The PDK used here is ASAP7 with modified .lib files: the timing, capacitance and power values were changed, while the .lef, .gds and wire RC files are unchanged. All results below are for the modified .lib, and differ from what the original PDK gives.

<file path="src/rtl/stream_demux_n.sv">
// stream_demux_n: registered 1-to-N stream demultiplexer.
// The first beat of a packet picks the output channel. Later beats of that
// packet follow it there until the last beat. Beats sent to a channel number
// that does not exist are swallowed and counted in a saturating counter.
// Every output channel has its own one-entry register.
//
// Handshake: a beat moves on a port in every cycle where valid and ready are
// both 1 at the rising clock edge. A valid beat stays stable until it is
// taken. in_ready never depends on in_valid. out_valid never depends on
// out_ready.
`timescale 1ns/1ps
module stream_demux_n #(
  parameter int WIDTH = 8,
  parameter int N_OUT = 8,
  parameter int SEL_W = $clog2(N_OUT)
) (
  input  logic                   clk,
  input  logic                   rst_n,
  input  logic                   in_valid,
  output logic                   in_ready,
  input  logic [WIDTH-1:0]       in_data,
  input  logic [SEL_W-1:0]       in_sel,
  input  logic                   in_last,
  output logic [N_OUT-1:0]       out_valid,
  input  logic [N_OUT-1:0]       out_ready,
  output logic [N_OUT*WIDTH-1:0] out_data,
  output logic [N_OUT-1:0]       out_last,
  output logic [15:0]            drop_count,
  output logic [1:0]             state_dbg
);

  localparam logic [1:0] S_IDLE = 2'd0;
  localparam logic [1:0] S_FWD  = 2'd1;
  localparam logic [1:0] S_DROP = 2'd2;

  // N_OUT is widened by one bit so that in_sel can be compared with it
  // even when N_OUT is a power of two.
  localparam logic [SEL_W:0] N_OUT_EXT = (SEL_W+1)'(N_OUT);

  logic [1:0]       state_q;
  logic [1:0]       state_d;
  logic [SEL_W-1:0] chan_q;
  logic [SEL_W-1:0] tgt;
  logic             sel_ok;
  logic             drop_now;
  logic             acc;
  logic             tgt_free;
  logic [N_OUT-1:0] tgt_oh;
  logic [N_OUT-1:0] load;

  assign state_dbg = state_q;

  assign sel_ok   = ({1'b0, in_sel} < N_OUT_EXT);
  assign tgt      = (state_q == S_FWD) ? chan_q : in_sel;
  assign drop_now = (state_q == S_DROP) || ((state_q == S_IDLE) && !sel_ok);

  // One-hot decode of the target channel. An out-of-range select decodes to
  // all zeros.
  always_comb begin
    tgt_oh = '0;
    for (int k = 0; k < N_OUT; k++) begin
      tgt_oh[k] = (tgt == SEL_W'(k));
    end
  end

  // The target can take a beat when its register is empty or is being
  // drained in the same cycle.
  assign tgt_free = |(tgt_oh & (~out_valid | out_ready));
  assign in_ready = drop_now | tgt_free;
  assign acc      = in_valid & in_ready;
  assign load     = (acc && !drop_now) ? tgt_oh : '0;

  // Packet-lock FSM: the next state depends only on accepted beats.
  always_comb begin
    state_d = state_q;
    case (state_q)
      S_IDLE: begin
        if (acc && !in_last) state_d = sel_ok ? S_FWD : S_DROP;
      end
      S_FWD, S_DROP: begin
        if (acc && in_last) state_d = S_IDLE;
      end
      default: state_d = S_IDLE;
    endcase
  end

  // State and locked channel registers. The channel is captured only on
  // the opening beat of a multi-beat packet.
  always_ff @(posedge clk or negedge rst_n) begin
    if (!rst_n) begin
      state_q <= S_IDLE;
      chan_q  <= '0;
    end else begin
      state_q <= state_d;
      if ((state_q == S_IDLE) && acc && sel_ok && !in_last) chan_q <= in_sel;
    end
  end

  // Per-channel output registers. A load has priority over a drain, so a
  // full register can be replaced in the same cycle it is drained.
  always_ff @(posedge clk or negedge rst_n) begin
    if (!rst_n) begin
      out_valid <= '0;
      out_last  <= '0;
      out_data  <= '0;
    end else begin
      for (int k = 0; k < N_OUT; k++) begin
        if (load[k]) begin
          out_valid[k]                <= 1'b1;
          out_last[k]                 <= in_last;
          out_data[k*WIDTH +: WIDTH]  <= in_data;
        end else if (out_valid[k] && out_ready[k]) begin
          out_valid[k] <= 1'b0;
        end
      end
    end
  end

  // Saturating count of discarded beats.
  always_ff @(posedge clk or negedge rst_n) begin
    if (!rst_n) begin
      drop_count <= '0;
    end else if (acc && drop_now && (drop_count != 16'hFFFF)) begin
      drop_count <= drop_count + 16'd1;
    end
  end

endmodule
</file>
<file path="config.mk">
export PLATFORM = asap7
export DESIGN_NAME = stream_demux_n
export DESIGN_NICKNAME = d
export VERILOG_FILES = /design/src/rtl/stream_demux_n.sv
export SDC_FILE = /design/constraint.sdc
export NUM_CORES = 1
export LEC_CHECK = 0
export BC_NLDM_LIB_FILES = /design/modified/asap7sc7p5t_AO_RVT_FF_nldm_211120.lib /design/modified/asap7sc7p5t_INVBUF_RVT_FF_nldm_220122.lib /design/modified/asap7sc7p5t_OA_RVT_FF_nldm_211120.lib /design/modified/asap7sc7p5t_SIMPLE_RVT_FF_nldm_211120.lib /design/modified/asap7sc7p5t_SEQ_RVT_FF_nldm_220123.lib
export BUFFER_PORTS_ARGS = -buffer_cell BUFx3_ASAP7_75t_R
export CAP_MARGIN = 15
export CORE_ASPECT_RATIO = 1.2
export CORE_MARGIN = 1.5
export CORE_UTILIZATION = 45
export CORNER = BC
export DETAILED_ROUTE_END_ITERATION = 10
export GPL_TIMING_DRIVEN = 0
export PLACE_DENSITY_LB_ADDON = 0.1
export SETUP_SLACK_MARGIN = 20.0
export SLEW_MARGIN = 20
export SYNTH_ARGS = -nofsm -noshare
export SYNTH_HDL_FRONTEND = slang
export SYNTH_SLANG_ARGS = --single-unit
export TNS_END_PERCENT = 50
</file>
<file path="constraint.sdc">
# times in ps, capacitances in fF
create_clock -name clk -period 440 [get_ports clk]
set_clock_uncertainty 10 [all_clocks]
set_input_delay 0 -clock clk [delete_from_list [all_inputs] [get_ports clk]]
set_output_delay 0 -clock clk [all_outputs]
set_load 5 [all_outputs]
</file>
<file path="asap7_excerpts/config.mk">
# Excerpt of asap7/config.mk
# The design's config.mk overrides what is set with ?=.
export DONT_USE_CELLS          = *x1p*_ASAP7* *xp*_ASAP7*
export DONT_USE_CELLS          += SDF* ICG*
export MIN_ROUTING_LAYER       ?= M2
export MIN_CLK_ROUTING_LAYER   ?= M4
export MAX_ROUTING_LAYER       ?= M7
</file>
<file path="asap7_excerpts/tech.lef">
# Excerpt of asap7/lef/asap7_tech_1x_201209.lef
LAYER M1
  TYPE ROUTING ;
  DIRECTION VERTICAL ;
  PITCH 0.036 ;
  WIDTH 0.018 ;
END M1
LAYER M2
  TYPE ROUTING ;
  DIRECTION HORIZONTAL ;
  WIDTH 0.018 ;
  PITCH 0.045 0.036 ;
END M2
LAYER M3
  TYPE ROUTING ;
  DIRECTION VERTICAL ;
  PITCH 0.036 ;
  WIDTH 0.018 ;
END M3
LAYER M4
  TYPE ROUTING ;
  DIRECTION HORIZONTAL ;
  PITCH 0.048 ;
  WIDTH 0.024 ;
END M4
LAYER M5
  TYPE ROUTING ;
  DIRECTION VERTICAL ;
  PITCH 0.048 ;
  WIDTH 0.024 ;
END M5
LAYER M6
  TYPE ROUTING ;
  DIRECTION HORIZONTAL ;
  PITCH 0.064 ;
  WIDTH 0.032 ;
END M6
LAYER M7
  TYPE ROUTING ;
  DIRECTION VERTICAL ;
  PITCH 0.064 ;
  WIDTH 0.032 ;
  TYPE ROUTING ;
  DIRECTION VERTICAL ;
END M7
# Excerpt of asap7/lef/asap7sc7p5t_28_R_1x_220121a.lef
SITE asap7sc7p5t
  CLASS CORE ;
  SIZE 0.054 BY 0.270 ;
END asap7sc7p5t
</file>
<file path="asap7_excerpts/setRC.tcl">
# Excerpt of asap7/setRC.tcl
# Resistance in kohm and capacitance in fF, per um of wire. Final timing uses extracted values instead.
set_layer_rc -layer M2 -resistance 4.62311E-02 -capacitance 1.84542E-01
set_layer_rc -layer M3 -resistance 3.63251E-02 -capacitance 1.53955E-01
set_layer_rc -layer M4 -resistance 2.03083E-02 -capacitance 1.89434E-01
set_layer_rc -layer M5 -resistance 1.93005E-02 -capacitance 1.71593E-01
set_layer_rc -layer M6 -resistance 1.18619E-02 -capacitance 1.76146E-01
set_layer_rc -layer M7 -resistance 1.25311E-02 -capacitance 1.47030E-01
set_wire_rc -signal -resistance 3.23151E-02 -capacitance 1.73323E-01
set_wire_rc -clock -resistance 5.13971E-02 -capacitance 1.44549E-01
</file>
<file path="asap7_excerpts/modified/cells.lib">
/* Modified .lib (not the original ASAP7 values) */
/* Excerpt of the modified library that the flow read. It holds, for a selection of cell families,
   the type with the most total area after synthesis of the first run. Some cells of the worst setup
   path after layout of the first run are included. Delay tables are given for some arcs of that
   path, cut to the rows and columns near its slews and loads. Where several tables fit an arc's
   edges, the slowest sets its delay; tables that set no delay on this path are left out. Further
   tables are examples, with their first few index points only. Units and nominal conditions, the
   same in each file, are given once. Everything else is left out. */
/* /design/modified/asap7sc7p5t_AO_RVT_FF_nldm_211120.lib (modified) */
library (asap7sc7p5t_AO_RVT_FF_nldm_211120) {
  delay_model : table_lookup;
  capacitive_load_unit (1,ff);
  leakage_power_unit : "1pW";
  time_unit : "1ps";
  voltage_unit : "1V";
  input_threshold_pct_fall : 50;
  input_threshold_pct_rise : 50;
  nom_voltage : 0.77;
  output_threshold_pct_fall : 50;
  output_threshold_pct_rise : 50;
  slew_lower_threshold_pct_fall : 10;
  slew_lower_threshold_pct_rise : 10;
  slew_upper_threshold_pct_fall : 90;
  slew_upper_threshold_pct_rise : 90;
  lu_table_template (delay_template_7x7_x1) {
    variable_1 : input_net_transition;
    variable_2 : total_output_net_capacitance;
  }
  power_lut_template (power_template_7x7_x1) {
    variable_1 : input_transition_time;
    variable_2 : total_output_net_capacitance;
  }
  cell (AO221x1_ASAP7_75t_R) {
    area : 0.1458;
    pin (Y) {
      direction : output;
      function : "(A1 * A2) + (B1 * B2) + (C)";
      timing () {
        related_pin : "B1";
        timing_sense : positive_unate;
        timing_type : combinational;
        when : "(A1 * !A2 * B2 * !C)";
        cell_fall (delay_template_7x7_x1) {
          index_1 ("10, 20");
          index_2 ("0.72, 1.44");
          values ( \
            "16.1391, 18.1824", \
            "18.3864, 20.4128" \
          );
        }
      }
    }
    pin (A1) {
      direction : input;
      capacitance : 0.550618;
      rise_capacitance : 0.542724;
      fall_capacitance : 0.550618;
    }
    pin (A2) {
      direction : input;
      capacitance : 0.514723;
      rise_capacitance : 0.511736;
      fall_capacitance : 0.514723;
    }
    pin (B1) {
      direction : input;
      capacitance : 0.598957;
      rise_capacitance : 0.598942;
      fall_capacitance : 0.598957;
    }
    pin (B2) {
      direction : input;
      capacitance : 0.564465;
      rise_capacitance : 0.564465;
      fall_capacitance : 0.559137;
    }
    pin (C) {
      direction : input;
      capacitance : 0.561133;
      rise_capacitance : 0.553022;
      fall_capacitance : 0.561133;
    }
  }
  cell (AOI211x1_ASAP7_75t_R) {
    area : 0.17496;
    leakage_power () {
      value : 120.554;
    }
    pin (Y) {
      direction : output;
      function : "(!A1 * !B * !C) + (!A2 * !B * !C)";
      internal_power () {
        related_pin : "C";
        when : "(!A1 * !A2 * !B)";
        rise_power (power_template_7x7_x1) {
          index_1 ("5, 10");
          index_2 ("0.72, 1.44, 2.88");
          values ( \
            "0.311745, 0.31718, 0.322076", \
            "0.304791, 0.308482, 0.313528" \
          );
        }
      }
    }
    pin (A1) {
      direction : input;
      capacitance : 0.961558;
      rise_capacitance : 0.952455;
      fall_capacitance : 0.961558;
    }
    pin (A2) {
      direction : input;
      capacitance : 1.04685;
      rise_capacitance : 1.03025;
      fall_capacitance : 1.04685;
    }
    pin (B) {
      direction : input;
      capacitance : 1.02383;
      rise_capacitance : 1.0067;
      fall_capacitance : 1.02383;
    }
    pin (C) {
      direction : input;
      capacitance : 1.11266;
      rise_capacitance : 1.11266;
      fall_capacitance : 1.11093;
    }
  }
}
/* /design/modified/asap7sc7p5t_INVBUF_RVT_FF_nldm_220122.lib (modified) */
library (asap7sc7p5t_INVBUF_RVT_FF_nldm_211120) {
  lu_table_template (delay_template_7x7_x1) {
    variable_1 : input_net_transition;
    variable_2 : total_output_net_capacitance;
  }
  power_lut_template (power_template_7x7_x1) {
    variable_1 : input_transition_time;
    variable_2 : total_output_net_capacitance;
  }
  cell (BUFx2_ASAP7_75t_R) {
    area : 0.0729;
    leakage_power () {
      value : 242.67;
    }
    pin (Y) {
      direction : output;
      function : "A";
    }
    pin (A) {
      direction : input;
      capacitance : 0.403929;
      rise_capacitance : 0.403929;
      fall_capacitance : 0.403694;
    }
  }
  cell (BUFx3_ASAP7_75t_R) {
    area : 0.08748;
    pin (Y) {
      direction : output;
      function : "A";
      timing () {
        related_pin : "A";
        timing_sense : positive_unate;
        timing_type : combinational;
        cell_rise (delay_template_7x7_x1) {
          index_1 ("10, 20, 40");
          index_2 ("1.44, 2.88, 5.76");
          values ( \
            "14.5719, 16.4031, 19.6075", \
            "17.5663, 19.4195, 22.6378", \
            "21.5307, 23.4526, 26.7072" \
          );
        }
      }
    }
    pin (A) {
      direction : input;
      capacitance : 0.485459;
      rise_capacitance : 0.485356;
      fall_capacitance : 0.485459;
    }
  }
  cell (INVx1_ASAP7_75t_R) {
    area : 0.04374;
    leakage_power () {
      value : 50.2289;
    }
    pin (Y) {
      direction : output;
      function : "!A";
      internal_power () {
        related_pin : "A";
        rise_power (power_template_7x7_x1) {
          index_1 ("5, 10, 20");
          index_2 ("0.72, 1.44");
          values ( \
            "0.157675, 0.162391", \
            "0.151814, 0.154652", \
            "0.153861, 0.15497" \
          );
        }
      }
    }
    pin (A) {
      direction : input;
      capacitance : 0.55381;
      rise_capacitance : 0.553779;
      fall_capacitance : 0.55381;
    }
  }
  cell (INVx4_ASAP7_75t_R) {
    area : 0.08748;
    pin (Y) {
      direction : output;
      function : "!A";
      timing () {
        related_pin : "A";
        timing_sense : negative_unate;
        timing_type : combinational;
        cell_fall (delay_template_7x7_x1) {
          index_1 ("10, 20");
          index_2 ("2.88, 5.76, 11.52");
          values ( \
            "4.65205, 6.42111, 9.25813", \
            "5.84668, 8.15439, 11.7095" \
          );
        }
      }
    }
    pin (A) {
      direction : input;
      capacitance : 2.10057;
      rise_capacitance : 2.10057;
      fall_capacitance : 2.09758;
    }
  }
}
/* /design/modified/asap7sc7p5t_OA_RVT_FF_nldm_211120.lib (modified) */
library (asap7sc7p5t_OA_RVT_FF_nldm_211120) {
  lu_table_template (delay_template_7x7_x1) {
    variable_1 : input_net_transition;
    variable_2 : total_output_net_capacitance;
  }
  cell (OA211x2_ASAP7_75t_R) {
    area : 0.11664;
    pin (Y) {
      direction : output;
      function : "(A1 * B * C) + (A2 * B * C)";
      timing () {
        related_pin : "C";
        timing_sense : positive_unate;
        timing_type : combinational;
        when : "(A1 * A2 * B)";
        cell_fall (delay_template_7x7_x1) {
          index_1 ("5, 10");
          index_2 ("1.44, 2.88");
          values ( \
            "30.6724, 33.9544", \
            "32.3978, 35.6948" \
          );
        }
      }
    }
    pin (A1) {
      direction : input;
      capacitance : 0.546578;
      rise_capacitance : 0.542005;
      fall_capacitance : 0.546578;
    }
    pin (A2) {
      direction : input;
      capacitance : 0.576123;
      rise_capacitance : 0.575768;
      fall_capacitance : 0.576123;
    }
    pin (B) {
      direction : input;
      capacitance : 0.441387;
      rise_capacitance : 0.441387;
      fall_capacitance : 0.434594;
    }
    pin (C) {
      direction : input;
      capacitance : 0.451734;
      rise_capacitance : 0.451734;
      fall_capacitance : 0.443533;
    }
  }
  cell (OAI21x1_ASAP7_75t_R) {
    area : 0.11664;
    leakage_power () {
      value : 200.548;
    }
    pin (Y) {
      direction : output;
      function : "(!A1 * !A2) + (!B)";
    }
    pin (A1) {
      direction : input;
      capacitance : 1.2516;
      rise_capacitance : 1.2516;
      fall_capacitance : 1.23717;
    }
    pin (A2) {
      direction : input;
      capacitance : 1.08971;
      rise_capacitance : 1.08839;
      fall_capacitance : 1.08971;
    }
    pin (B) {
      direction : input;
      capacitance : 1.39268;
      rise_capacitance : 1.39205;
      fall_capacitance : 1.39268;
    }
  }
}
/* /design/modified/asap7sc7p5t_SIMPLE_RVT_FF_nldm_211120.lib (modified) */
library (asap7sc7p5t_SIMPLE_RVT_FF_nldm_250407) {
  lu_table_template (delay_template_7x7) {
    variable_1 : input_net_transition;
    variable_2 : total_output_net_capacitance;
  }
  cell (AND2x2_ASAP7_75t_R) {
    area : 0.08748;
    cell_leakage_power : 149.879;
    leakage_power () {
      value : 149.879;
    }
    pin (Y) {
      direction : output;
      function : "(A * B)";
      timing () {
        related_pin : "A";
        timing_sense : positive_unate;
        timing_type : combinational;
        cell_rise (delay_template_7x7) {
          index_1 ("5, 10");
          index_2 ("1.44, 2.88, 5.76");
          values ( \
            "13.487, 15.7964, 19.7801", \
            "14.3872, 16.6944, 20.6729" \
          );
        }
      }
    }
    pin (A) {
      direction : input;
      capacitance : 0.435456;
      rise_capacitance : 0.435456;
      fall_capacitance : 0.426762;
    }
    pin (B) {
      direction : input;
      capacitance : 0.444298;
      rise_capacitance : 0.443627;
      fall_capacitance : 0.444298;
    }
  }
  cell (NAND2x1_ASAP7_75t_R) {
    area : 0.08748;
    cell_leakage_power : 150.427;
    leakage_power () {
      value : 150.427;
    }
    pin (Y) {
      direction : output;
      function : "(!A) + (!B)";
      timing () {
        related_pin : "B";
        timing_sense : negative_unate;
        timing_type : combinational;
        cell_rise (delay_template_7x7) {
          index_1 ("5, 10, 20, 40");
          index_2 ("0.72, 1.44");
          values ( \
            "5.73124, 7.64712", \
            "7.17956, 9.12308", \
            "9.2425, 11.8128", \
            "12.2633, 15.6308" \
          );
        }
      }
    }
    pin (A) {
      direction : input;
      capacitance : 0.841604;
      rise_capacitance : 0.841604;
      fall_capacitance : 0.815342;
    }
    pin (B) {
      direction : input;
      capacitance : 0.842829;
      rise_capacitance : 0.841573;
      fall_capacitance : 0.842829;
    }
  }
  cell (NOR2x1_ASAP7_75t_R) {
    area : 0.08748;
    cell_leakage_power : 114.224;
    leakage_power () {
      value : 114.224;
    }
    pin (Y) {
      direction : output;
      function : "(!A * !B)";
      timing () {
        related_pin : "A";
        timing_sense : negative_unate;
        timing_type : combinational;
        cell_rise (delay_template_7x7) {
          index_1 ("5, 10");
          index_2 ("0.72, 1.44");
          values ( \
            "5.14832, 6.5817", \
            "6.07307, 7.5522" \
          );
        }
      }
    }
    pin (A) {
      direction : input;
      capacitance : 1.15481;
      rise_capacitance : 1.11592;
      fall_capacitance : 1.15481;
    }
    pin (B) {
      direction : input;
      capacitance : 1.17044;
      rise_capacitance : 1.17044;
      fall_capacitance : 1.16836;
    }
  }
  cell (OR3x1_ASAP7_75t_R) {
    area : 0.08748;
    cell_leakage_power : 145.613;
    leakage_power () {
      value : 145.613;
    }
    pin (Y) {
      direction : output;
      function : "(A) + (B) + (C)";
      timing () {
        related_pin : "A";
        timing_sense : positive_unate;
        timing_type : combinational;
        cell_fall (delay_template_7x7) {
          index_1 ("5, 10");
          index_2 ("0.72, 1.44, 2.88");
          values ( \
            "18.3591, 20.9748, 25.3129", \
            "19.6152, 22.2211, 26.5659" \
          );
        }
      }
    }
    pin (A) {
      direction : input;
      capacitance : 0.601399;
      rise_capacitance : 0.601399;
      fall_capacitance : 0.60027;
    }
    pin (B) {
      direction : input;
      capacitance : 0.564132;
      rise_capacitance : 0.553343;
      fall_capacitance : 0.564132;
    }
    pin (C) {
      direction : input;
      capacitance : 0.594567;
      rise_capacitance : 0.58251;
      fall_capacitance : 0.594567;
    }
  }
  cell (TIEHIx1_ASAP7_75t_R) {
    area : 0.04374;
    cell_leakage_power : 1.34916;
    leakage_power () {
      value : 1.34916;
    }
    pin (H) {
      direction : output;
      function : "1";
    }
  }
}
/* /design/modified/asap7sc7p5t_SEQ_RVT_FF_nldm_220123.lib (modified) */
library (asap7sc7p5t_SEQ_RVT_FF_nldm_220123) {
  lu_table_template (delay_template_7x7) {
    variable_1 : input_net_transition;
    variable_2 : total_output_net_capacitance;
  }
  power_lut_template (passive_power_template_7x1) {
    variable_1 : input_transition_time;
  }
  cell (DFFASRHQNx1_ASAP7_75t_R) {
    area : 0.37908;
    leakage_power () {
      value : 535.786;
    }
    pin (QN) {
      direction : output;
      function : "IQN";
      timing () {
        related_pin : "CLK";
        timing_sense : non_unate;
        timing_type : rising_edge;
        cell_rise (delay_template_7x7) {
          index_1 ("10, 20");
          index_2 ("1.44, 2.88");
          values ( \
            "39.9009, 45.4417", \
            "42.4737, 48.014" \
          );
        }
      }
    }
    pin (CLK) {
      direction : input;
      capacitance : 0.367301;
      rise_capacitance : 0.367301;
      fall_capacitance : 0.367159;
      internal_power () {
        when : "(!D * !RESETN * !SETN * !QN)";
        rise_power (passive_power_template_7x1) {
          index_1 ("5, 10, 20");
          values ( \
            "0.317775, 0.313177, 0.308723" \
          );
        }
      }
    }
    pin (D) {
      direction : input;
      capacitance : 0.455103;
      rise_capacitance : 0.455103;
      fall_capacitance : 0.452973;
    }
    pin (RESETN) {
      direction : input;
      capacitance : 0.586124;
      rise_capacitance : 0.586124;
      fall_capacitance : 0.584221;
    }
    pin (SETN) {
      direction : input;
      capacitance : 0.850056;
      rise_capacitance : 0.84834;
      fall_capacitance : 0.850056;
    }
    ff (IQN,IQNN) {
      clear : "!SETN";
      clocked_on : "CLK";
      next_state : "!D";
      preset : "!RESETN";
    }
  }
}
</file>
(results with the modified .lib)
The excerpt's cells in the synthesized netlist of the first run
Instances and area: DFFASRHQNx1 (count 84, area of all instances 31.843 µm²); AOI211x1 (count 73, area of all instances 12.772 µm²); INVx1 (count 90, area of all instances 3.937 µm²); BUFx2 (count 22, area of all instances 1.604 µm²); BUFx3 (count 15, area of all instances 1.312 µm²); OR3x1 (count 11, area of all instances 0.962 µm²); NAND2x1 (count 9, area of all instances 0.787 µm²); OAI21x1 (count 4, area of all instances 0.467 µm²); AND2x2 (count 4, area of all instances 0.350 µm²); AO221x1 (count 2, area of all instances 0.292 µm²); NOR2x1 (count 3, area of all instances 0.262 µm²); OA211x2 (count 1, area of all instances 0.117 µm²); INVx4 (count 1, area of all instances 0.087 µm²); TIEHIx1 (count 1, area of all instances 0.044 µm²); other types (13) (count 132, area of all instances 15.047 µm²); total (count 452, area of all instances 69.882 µm²).

Cell delays on the worst setup path of the routed design of the first run
Extracted parasitics: loads include the wires, and delays are computed at the effective capacitance, not at the whole load.

Path type: flip-flop to output port. Launch clock arrival: 48.5 ps.

Arc by arc: DFFASRHQNx1 (arc CLK->QN, edges rise->rise, wire delay to the input 0.0 ps, input transition 17.1 ps, load capacitance 1.98 fF, cell delay 43.7 ps); BUFx6f (arc A->Y, edges rise->rise, wire delay to the input 0.3 ps, input transition 21.0 ps, load capacitance 10.54 fF, cell delay 20.8 ps); INVx4 (arc A->Y, edges rise->fall, wire delay to the input 2.5 ps, input transition 18.6 ps, load capacitance 2.72 fF, cell delay 5.4 ps); OR3x1 (arc A->Y, edges fall->fall, wire delay to the input 0.3 ps, input transition 6.7 ps, load capacitance 2.20 fF, cell delay 23.5 ps); AO221x1 (arc B1->Y, edges fall->fall, wire delay to the input 0.4 ps, input transition 16.6 ps, load capacitance 0.62 fF, cell delay 17.3 ps); OA211x2 (arc C->Y, edges fall->fall, wire delay to the input 0.1 ps, input transition 6.5 ps, load capacitance 1.01 fF, cell delay 30.2 ps); BUFx6f (arc A->Y, edges fall->fall, wire delay to the input 0.1 ps, input transition 11.2 ps, load capacitance 4.96 fF, cell delay 16.4 ps); BUFx6f (arc A->Y, edges fall->fall, wire delay to the input 0.2 ps, input transition 8.9 ps, load capacitance 11.85 fF, cell delay 18.2 ps); BUFx6f (arc A->Y, edges fall->fall, wire delay to the input 2.7 ps, input transition 18.1 ps, load capacitance 11.33 fF, cell delay 21.8 ps); NAND2x1 (arc B->Y, edges fall->rise, wire delay to the input 1.1 ps, input transition 15.9 ps, load capacitance 0.56 fF, cell delay 7.9 ps); BUFx3 (arc A->Y, edges rise->rise, wire delay to the input 0.0 ps, input transition 11.0 ps, load capacitance 5.17 fF, cell delay 19.0 ps).

Arrival: 280.9 ps. Data required time: 430.0 ps. Slack: 149.1 ps.

(results with the modified .lib)
==> reports/qor.txt, run 1 <==
Dominant cell type by area after synthesis = DFFASRHQNx1
Post-route antenna net violation count = 0
Crit-path max FO = 10
Clk slew on worst S/H paths = 19 ps
Routed length per instance = 1.91 µm
CP Capture Point = in_ready
Max-slew violations = 0
Largest net degree at the start of global routing = 85
Smallest hold slack = 4.17 ps
Pwr/cell area = 22200 nW/µm²
Share of the synthesized area in the top cell type = 0.456
RSZ-0062 raised after global routing = no
Register Area = 31.8 µm²
Initial cell density of the core = 0.456
Worst Setup SP = state_dbg[0]
Worst slew margin = 0.745
Die Width = 14.4 µm
Clock root cell = BUFx4
Max-cap violations = 0
DRC errors left = 0
Power Total = 2.11 mW
Routed wire length = 1630 µm
Mapped Avg Cell Area = 0.155 µm²
Core Rows = 50
Overflow after GRT = 0
Outcome = complete, no violations
TritonCTS clock tree = done
Flops & latches, synth = 84
Post-Route Setup TNS = 0 ps
RR Startpoint = state_dbg[0]
Ys async rst share = 1.00
Hold WC Path Type = in2reg
M3 wire len = 870 µm
Min Clock Period, post-route = 291 ps
Antenna cells = 0
Ys flop type = DFFASRHQNx1
Area grow syn2layout = 35.8%
Die Area = 239 µm²
PortBufs = 95
Multi-input combinational cell area = 28.1 µm²
Core area = 153 µm²
Period utilization = 0.661
CTS max path bufs = 2
TritonCTS Buffers = 9
Critical Path AT = 281 ps
Cell area after layout = 94.9 µm²
Final Setup Violations = 0
First-pass GRT wire length = 2570 µm
Htree depth = 3
Max Freq = 3440 MHz
R2r endpoint = out_data[59]
IO Pins = 122
Worst Setup End Kind = output pin
Setup slack, reg-to-reg = 176 ps
Min-delay src = in_last
Post-CTS Setup Bufs = 0
Yosys warns = 1
Top cells by area, synth = DFFASRHQNx1 46%, AOI211x1 18%, AOI21x1 11%
Vias in the first global route = 4886
Leak = 122 nW
Share of cells above drive strength 1 = 0.376
PostCTS Resize Cnt = 0
FILL cells = 839
Synth cell types = 27
WL M4 = 127 µm
Synth Instances = 452
Most frequent cell after synthesis = INVx1
Post-DP HPWL = 1170 µm
Worst-skew pair later-pin latency = 50 ps
Vias per inst = 6.10
Die H = 16.7 µm
Req. time, crit path = 430 ps
Nets@finish = 773
Post-synthesis sequential area ratio = 0.456
Initial DRC count = 111
DRT Pass-1 Iters = 3
Setup CP Type = reg2out
Worst-Margin Slew = 81.5 ps
Maximum vdd drop = 0.00516 V
Gpl congestion = 0.533
Post-Place Cell Area = 85.4 µm²
M2 wire length = 572 µm
Post-synth top cells = 90 x INVx1, 84 x DFFASRHQNx1, 73 x AOI211x1, 67 x AOI21x1, 22 x BUFx2
Critical Path Source Type = flop
Clock sinks = 84
Final hold vios = 0
Total GRT Usage = 0.0832
Cell area after synthesis = 69.9 µm²
DR vias = 5213
Register-to-Register Path Depth = 11
## routing by layer
layer,share of wire,track usage
M3,0.53,0.183
M2,0.35,0.173
M5,0.036,0.0235
M7,0,0
M6,0,0
M4,0.078,0.0232
## critical path, cell delays in order (launching register included)
cell,delay (ps)
DFFASRHQNx1,44
BUFx6f,21
INVx4,5
OR3x1,24
AO221x1,17
OA211x2,30
BUFx6f,16
BUFx6f,18
BUFx6f,22
NAND2x1,8
BUFx3,19
## registers in the layout, summed over array words and instances (netlist names)
name,cells
out_valid,8
out_data,64
out_last,8
chan_q,3
state_dbg,1
## stage by stage
| stage | utilization | std cells | setup slack [ps] |
|---|---|---|---|
| after floorplan | - | 551 | 212 |
| after global placement | 0.558 | 746 | 196 |
| final | 0.620 | 855 | 149 |
| after CTS | 0.614 | 850 | 151 |
| after detailed placement | 0.558 | 746 | 195 |
| after global routing | 0.620 | 855 | 138 |
## cell usage in the layout (no fill, tap or decap), types with 4 or more instances in the layout
master and n:
TIEHIx1 84, OAI21x1 4, AND2x2 4, DFFASRHQNx1 84
OR2x2 6, BUFx2 115, AOI211x1 73, OA21x2 4
OR3x1 11, BUFx4 21, TIELOx1 17, NAND2x1 9
AO21x1 18, AOI21x1 67, INVx1 90, BUFx3 110
BUFx6f 10
## where the power goes
part	internal, mW	switching (mW)	total [mW]
clock	0.155	0.0804	0.236
sequential	0.447	0.0888	0.536
combinational	0.577	0.759	1.34
total	1.18	0.928	2.11
## logic make-up (layout without fill, tap and decap cells)
| family | count (synthesis) | after routing | synth area share |
|---|---|---|---|
| buf+inv | 152 | 356 | 0.141 |
| other cells | 2 | 101 | 0.00125 |
| flops | 84 | 84 | 0.456 |
| compound gates | 176 | 176 | 0.352 |
| simple gates | 38 | 38 | 0.0497 |
## timing repair
| item | CTS | global route |
|---|---|---|
| hold buffers | 88 | 3 |
| hold endpoints to repair | 168 | 19 |
| setup endpoints to repair | 0 | 0 |
## layout make-up
class | instances | area share
Sequential cell | 84 | 0.336
Multi-Input combinational cell | 214 | 0.296
Timing Repair Buffer | 188 | 0.164
Buffer | 61 | 0.0615
Tie cell | 101 | 0.0466
Inverter | 91 | 0.0424
Tap cell | 100 | 0.0307
Clock buffer | 14 | 0.0217
Clock inverter | 2 | 0.00123
## how the worst min path moves through the flow
stage,end,cells after the start
2_1_floorplan,chan_q[0],0
3_5_place_dp,out_valid[2],2
5_1_grt,out_last[5],6
6_report,out_last[5],6
3_3_place_gp,out_valid[2],2
4_1_cts,out_last[5],6
No activity file was read; power rests on OpenSTA's default activity.
==> run 2, diff against run 1 <==
- clock period: 440 -> 276 ps (I/O delays scaled with it)
(results with the modified .lib)
==> run 2 against run 1 <==
  * Setup slack lost 140 ps
  * First-iteration DRC count is 18% higher
  * Routed wire length rose by 1.4%
  * Combinational power rose by 87%
  * Critical path depth did not move
  * Count of clock-buffer cells in the layout unchanged
  * Total power increased by 77%
  * Core utilization rose by 1.5 points
  * Global-route usage is essentially flat
==> reports/qor.txt, run 2 (same netlist as run 1, synthesis figures left out) <==
Worst-Margin Slew = 80.8 ps (-0.733 ps)
Cell area after layout = 97.2 µm² (+2.5%)
Core area = 153 µm² (unchanged)
Outcome = complete, no violations
Die H = 16.7 µm (unchanged)
Max-slew violations = 0 (unchanged)
Min Clock Period, post-route = 267 ps
DRC errors left = 0 (unchanged)
Post-Route Setup TNS = 0 ps (unchanged)
Final Setup Violations = 0 (unchanged)
Routed length per instance = 1.93 µm (+1.1%)
DRT Pass-1 Iters = 3 (unchanged)
Initial cell density of the core = 0.456 (unchanged)
Maximum vdd drop = 0.00997 V (+93%)
Die Width = 14.4 µm (unchanged)
Worst setup margin = 8.71 ps (-140 ps)
Worst-path cell chain = BUFx3, OR3x1, AO221x1, OA211x2, BUFx6f, BUFx3, BUFx12f, AO21x1, BUFx2, AOI21x1
Period utilization = 0.968
Clk slew on worst S/H paths = 17 ps (about the same)
Vias in the first global route = 4902 (+0.33%)
DP Worst Slack = 30.9 ps (-164 ps)
Leak = 130 nW (+6.7%)
Commonest non-fill, non-tap cell in the layout = BUFx3
Clock root cell = BUFx4
Total GRT Usage = 0.0832 (about the same)
Die Area = 239 µm² (unchanged)
Htree depth = 3 (unchanged)
Post-DP HPWL = 1170 µm (unchanged)
Most flops, register = out_data
Critical Path Source Type = flop
Clock sinks = 84 (unchanged)
Max-cap violations = 0 (unchanged)
Gpl congestion = 0.533 (unchanged)
Share of cells above drive strength 1 = 0.380 (+0.00379)
First-pass GRT wire length = 2560 µm (about the same)
TritonCTS Buffers = 9 (unchanged)
Hold WC Path Type = in2reg
Crit path top cell by count = BUFx3
Max FFs per register = 64 (unchanged)
RSZ-0062 raised after global routing = yes
Overflow after GRT = 0 (unchanged)
Initial DRC count = 131 (+18%)
Crit-path max FO = 10 (unchanged)
Commonest cells after routing, fill and taps aside = 111 x BUFx3, 103 x BUFx2, 90 x INVx1
Req. time, crit path = 302 ps (-128 ps)
Worst slew margin = 0.747 (+0.00229)
Post-Place Cell Area = 85.4 µm² (unchanged)
PortBufs = 95 (unchanged)
Largest net degree at the start of global routing = 85 (unchanged)
Power Total = 3.73 mW (+77%)
Final hold vios = 0 (unchanged)
Fin cells = 858 (+0.35%)
Setup CP Type = reg2reg
Nets@finish = 776 (+0.39%)
Antenna cells = 0 (unchanged)
Pwr/cell area = 38400 nW/µm² (+73%)
DR vias = 5185 (-0.54%)
Biggest regs = out_data (64), out_last (8), out_valid (8)
CP max stage delay = 47 ps (+3 ps)
Vias per inst = 6.04 (-0.88%)
CTS max path bufs = 2 (unchanged)
IO Pins = 122 (unchanged)
Core Rows = 50 (unchanged)
Routed wire length = 1650 µm (+1.4%)
TritonCTS clock tree = done
Placed cell count = 746 (unchanged)
Post-route antenna net violation count = 0 (unchanged)
Worst-skew pair later-pin latency = 50 ps (about the same)
Worst Setup End Kind = flop
Slowest CP cell = DFFASRHQNx1
Max Freq = 3740 MHz
Area grow syn2layout = 39.2%
Critical Path AT = 293 ps (+12 ps)
-- run 2: cell types whose count changed in the layout (fill, tap and decap cells not counted), sizes merged --
cell and change:
BUF +3
-- run 2: metrics by stage --
stage	hold slack [ps]	util
global placement	-0.497	0.558
floorplan	-26.1	-
global route	1.64	0.635
detailed placement	-0.196	0.558
CTS	1.83	0.616
finish	3.78	0.635
-- run 2: power by group --
part | total [mW] | switching (mW) | internal [mW]
combinational | 2.50 | 1.26 | 1.25
clock | 0.375 | 0.128 | 0.247
sequential | 0.856 | 0.142 | 0.713
-- run 2: worst paths after layout --
| kind | slack, ps | from | depth (start not counted) | end |
|---|---|---|---|---|
| worst max register to register | 9 | state_dbg[0] | 10 | out_data[33] |
| worst min-delay path | 4 | in_sel[1] | 6 | chan_q[1] |
| max in group asynchronous | 176 | rst_n | 8 | out_data[44] |
| worst min register to register | 25 | out_data[62] | 1 | out_data[62] |
| min in group asynchronous | 5 | rst_n | 6 | out_last[3] |
| worst max-delay path | 9 | state_dbg[0] | 10 | out_data[33] |
-- run 2: timing repair --
action                     in CTS  in global routing
hold endpoints to repair      168                 24
gates resized for setup         6                 36
hold buffers                   77                  3
setup endpoints to repair       1                 83
cloned                          1                  3
pin swaps                       5                  2
setup buffers                   7                  3
-- run 2: layout make-up --
class	instances	area [µm²]
multi-input cells	214	28.2
clock inverters	2	0.117
well taps	100	2.92
clock buffers	14	2.06
flip-flops and latches	84	31.8
plain buffers	61	7.63
repair buffers	191	16.1
tie cells	101	4.42
fillers	849	55.8
inverters	91	4.02
-- run 2: layer usage --
metal  vias up  routed length (µm)  share of wire  GRT usage
M1        1986                   -              -          -
M2        2809                 574           0.35      0.173
M3         300                 873           0.53      0.181
M4          88                 138          0.084     0.0241
M5           2                  65          0.039     0.0253
M6           0                   0              0          0
M7           -                   0              0          0
-- run 2: worst max-delay path, delay by kind of cell, from the launching register on --
| kind | cells | cell delay [ps] |
|---|---|---|
| simple gates | 1 | 25 |
| buf+inv | 5 | 98 |
| compound gates | 4 | 70 |
| flops | 1 | 47 |
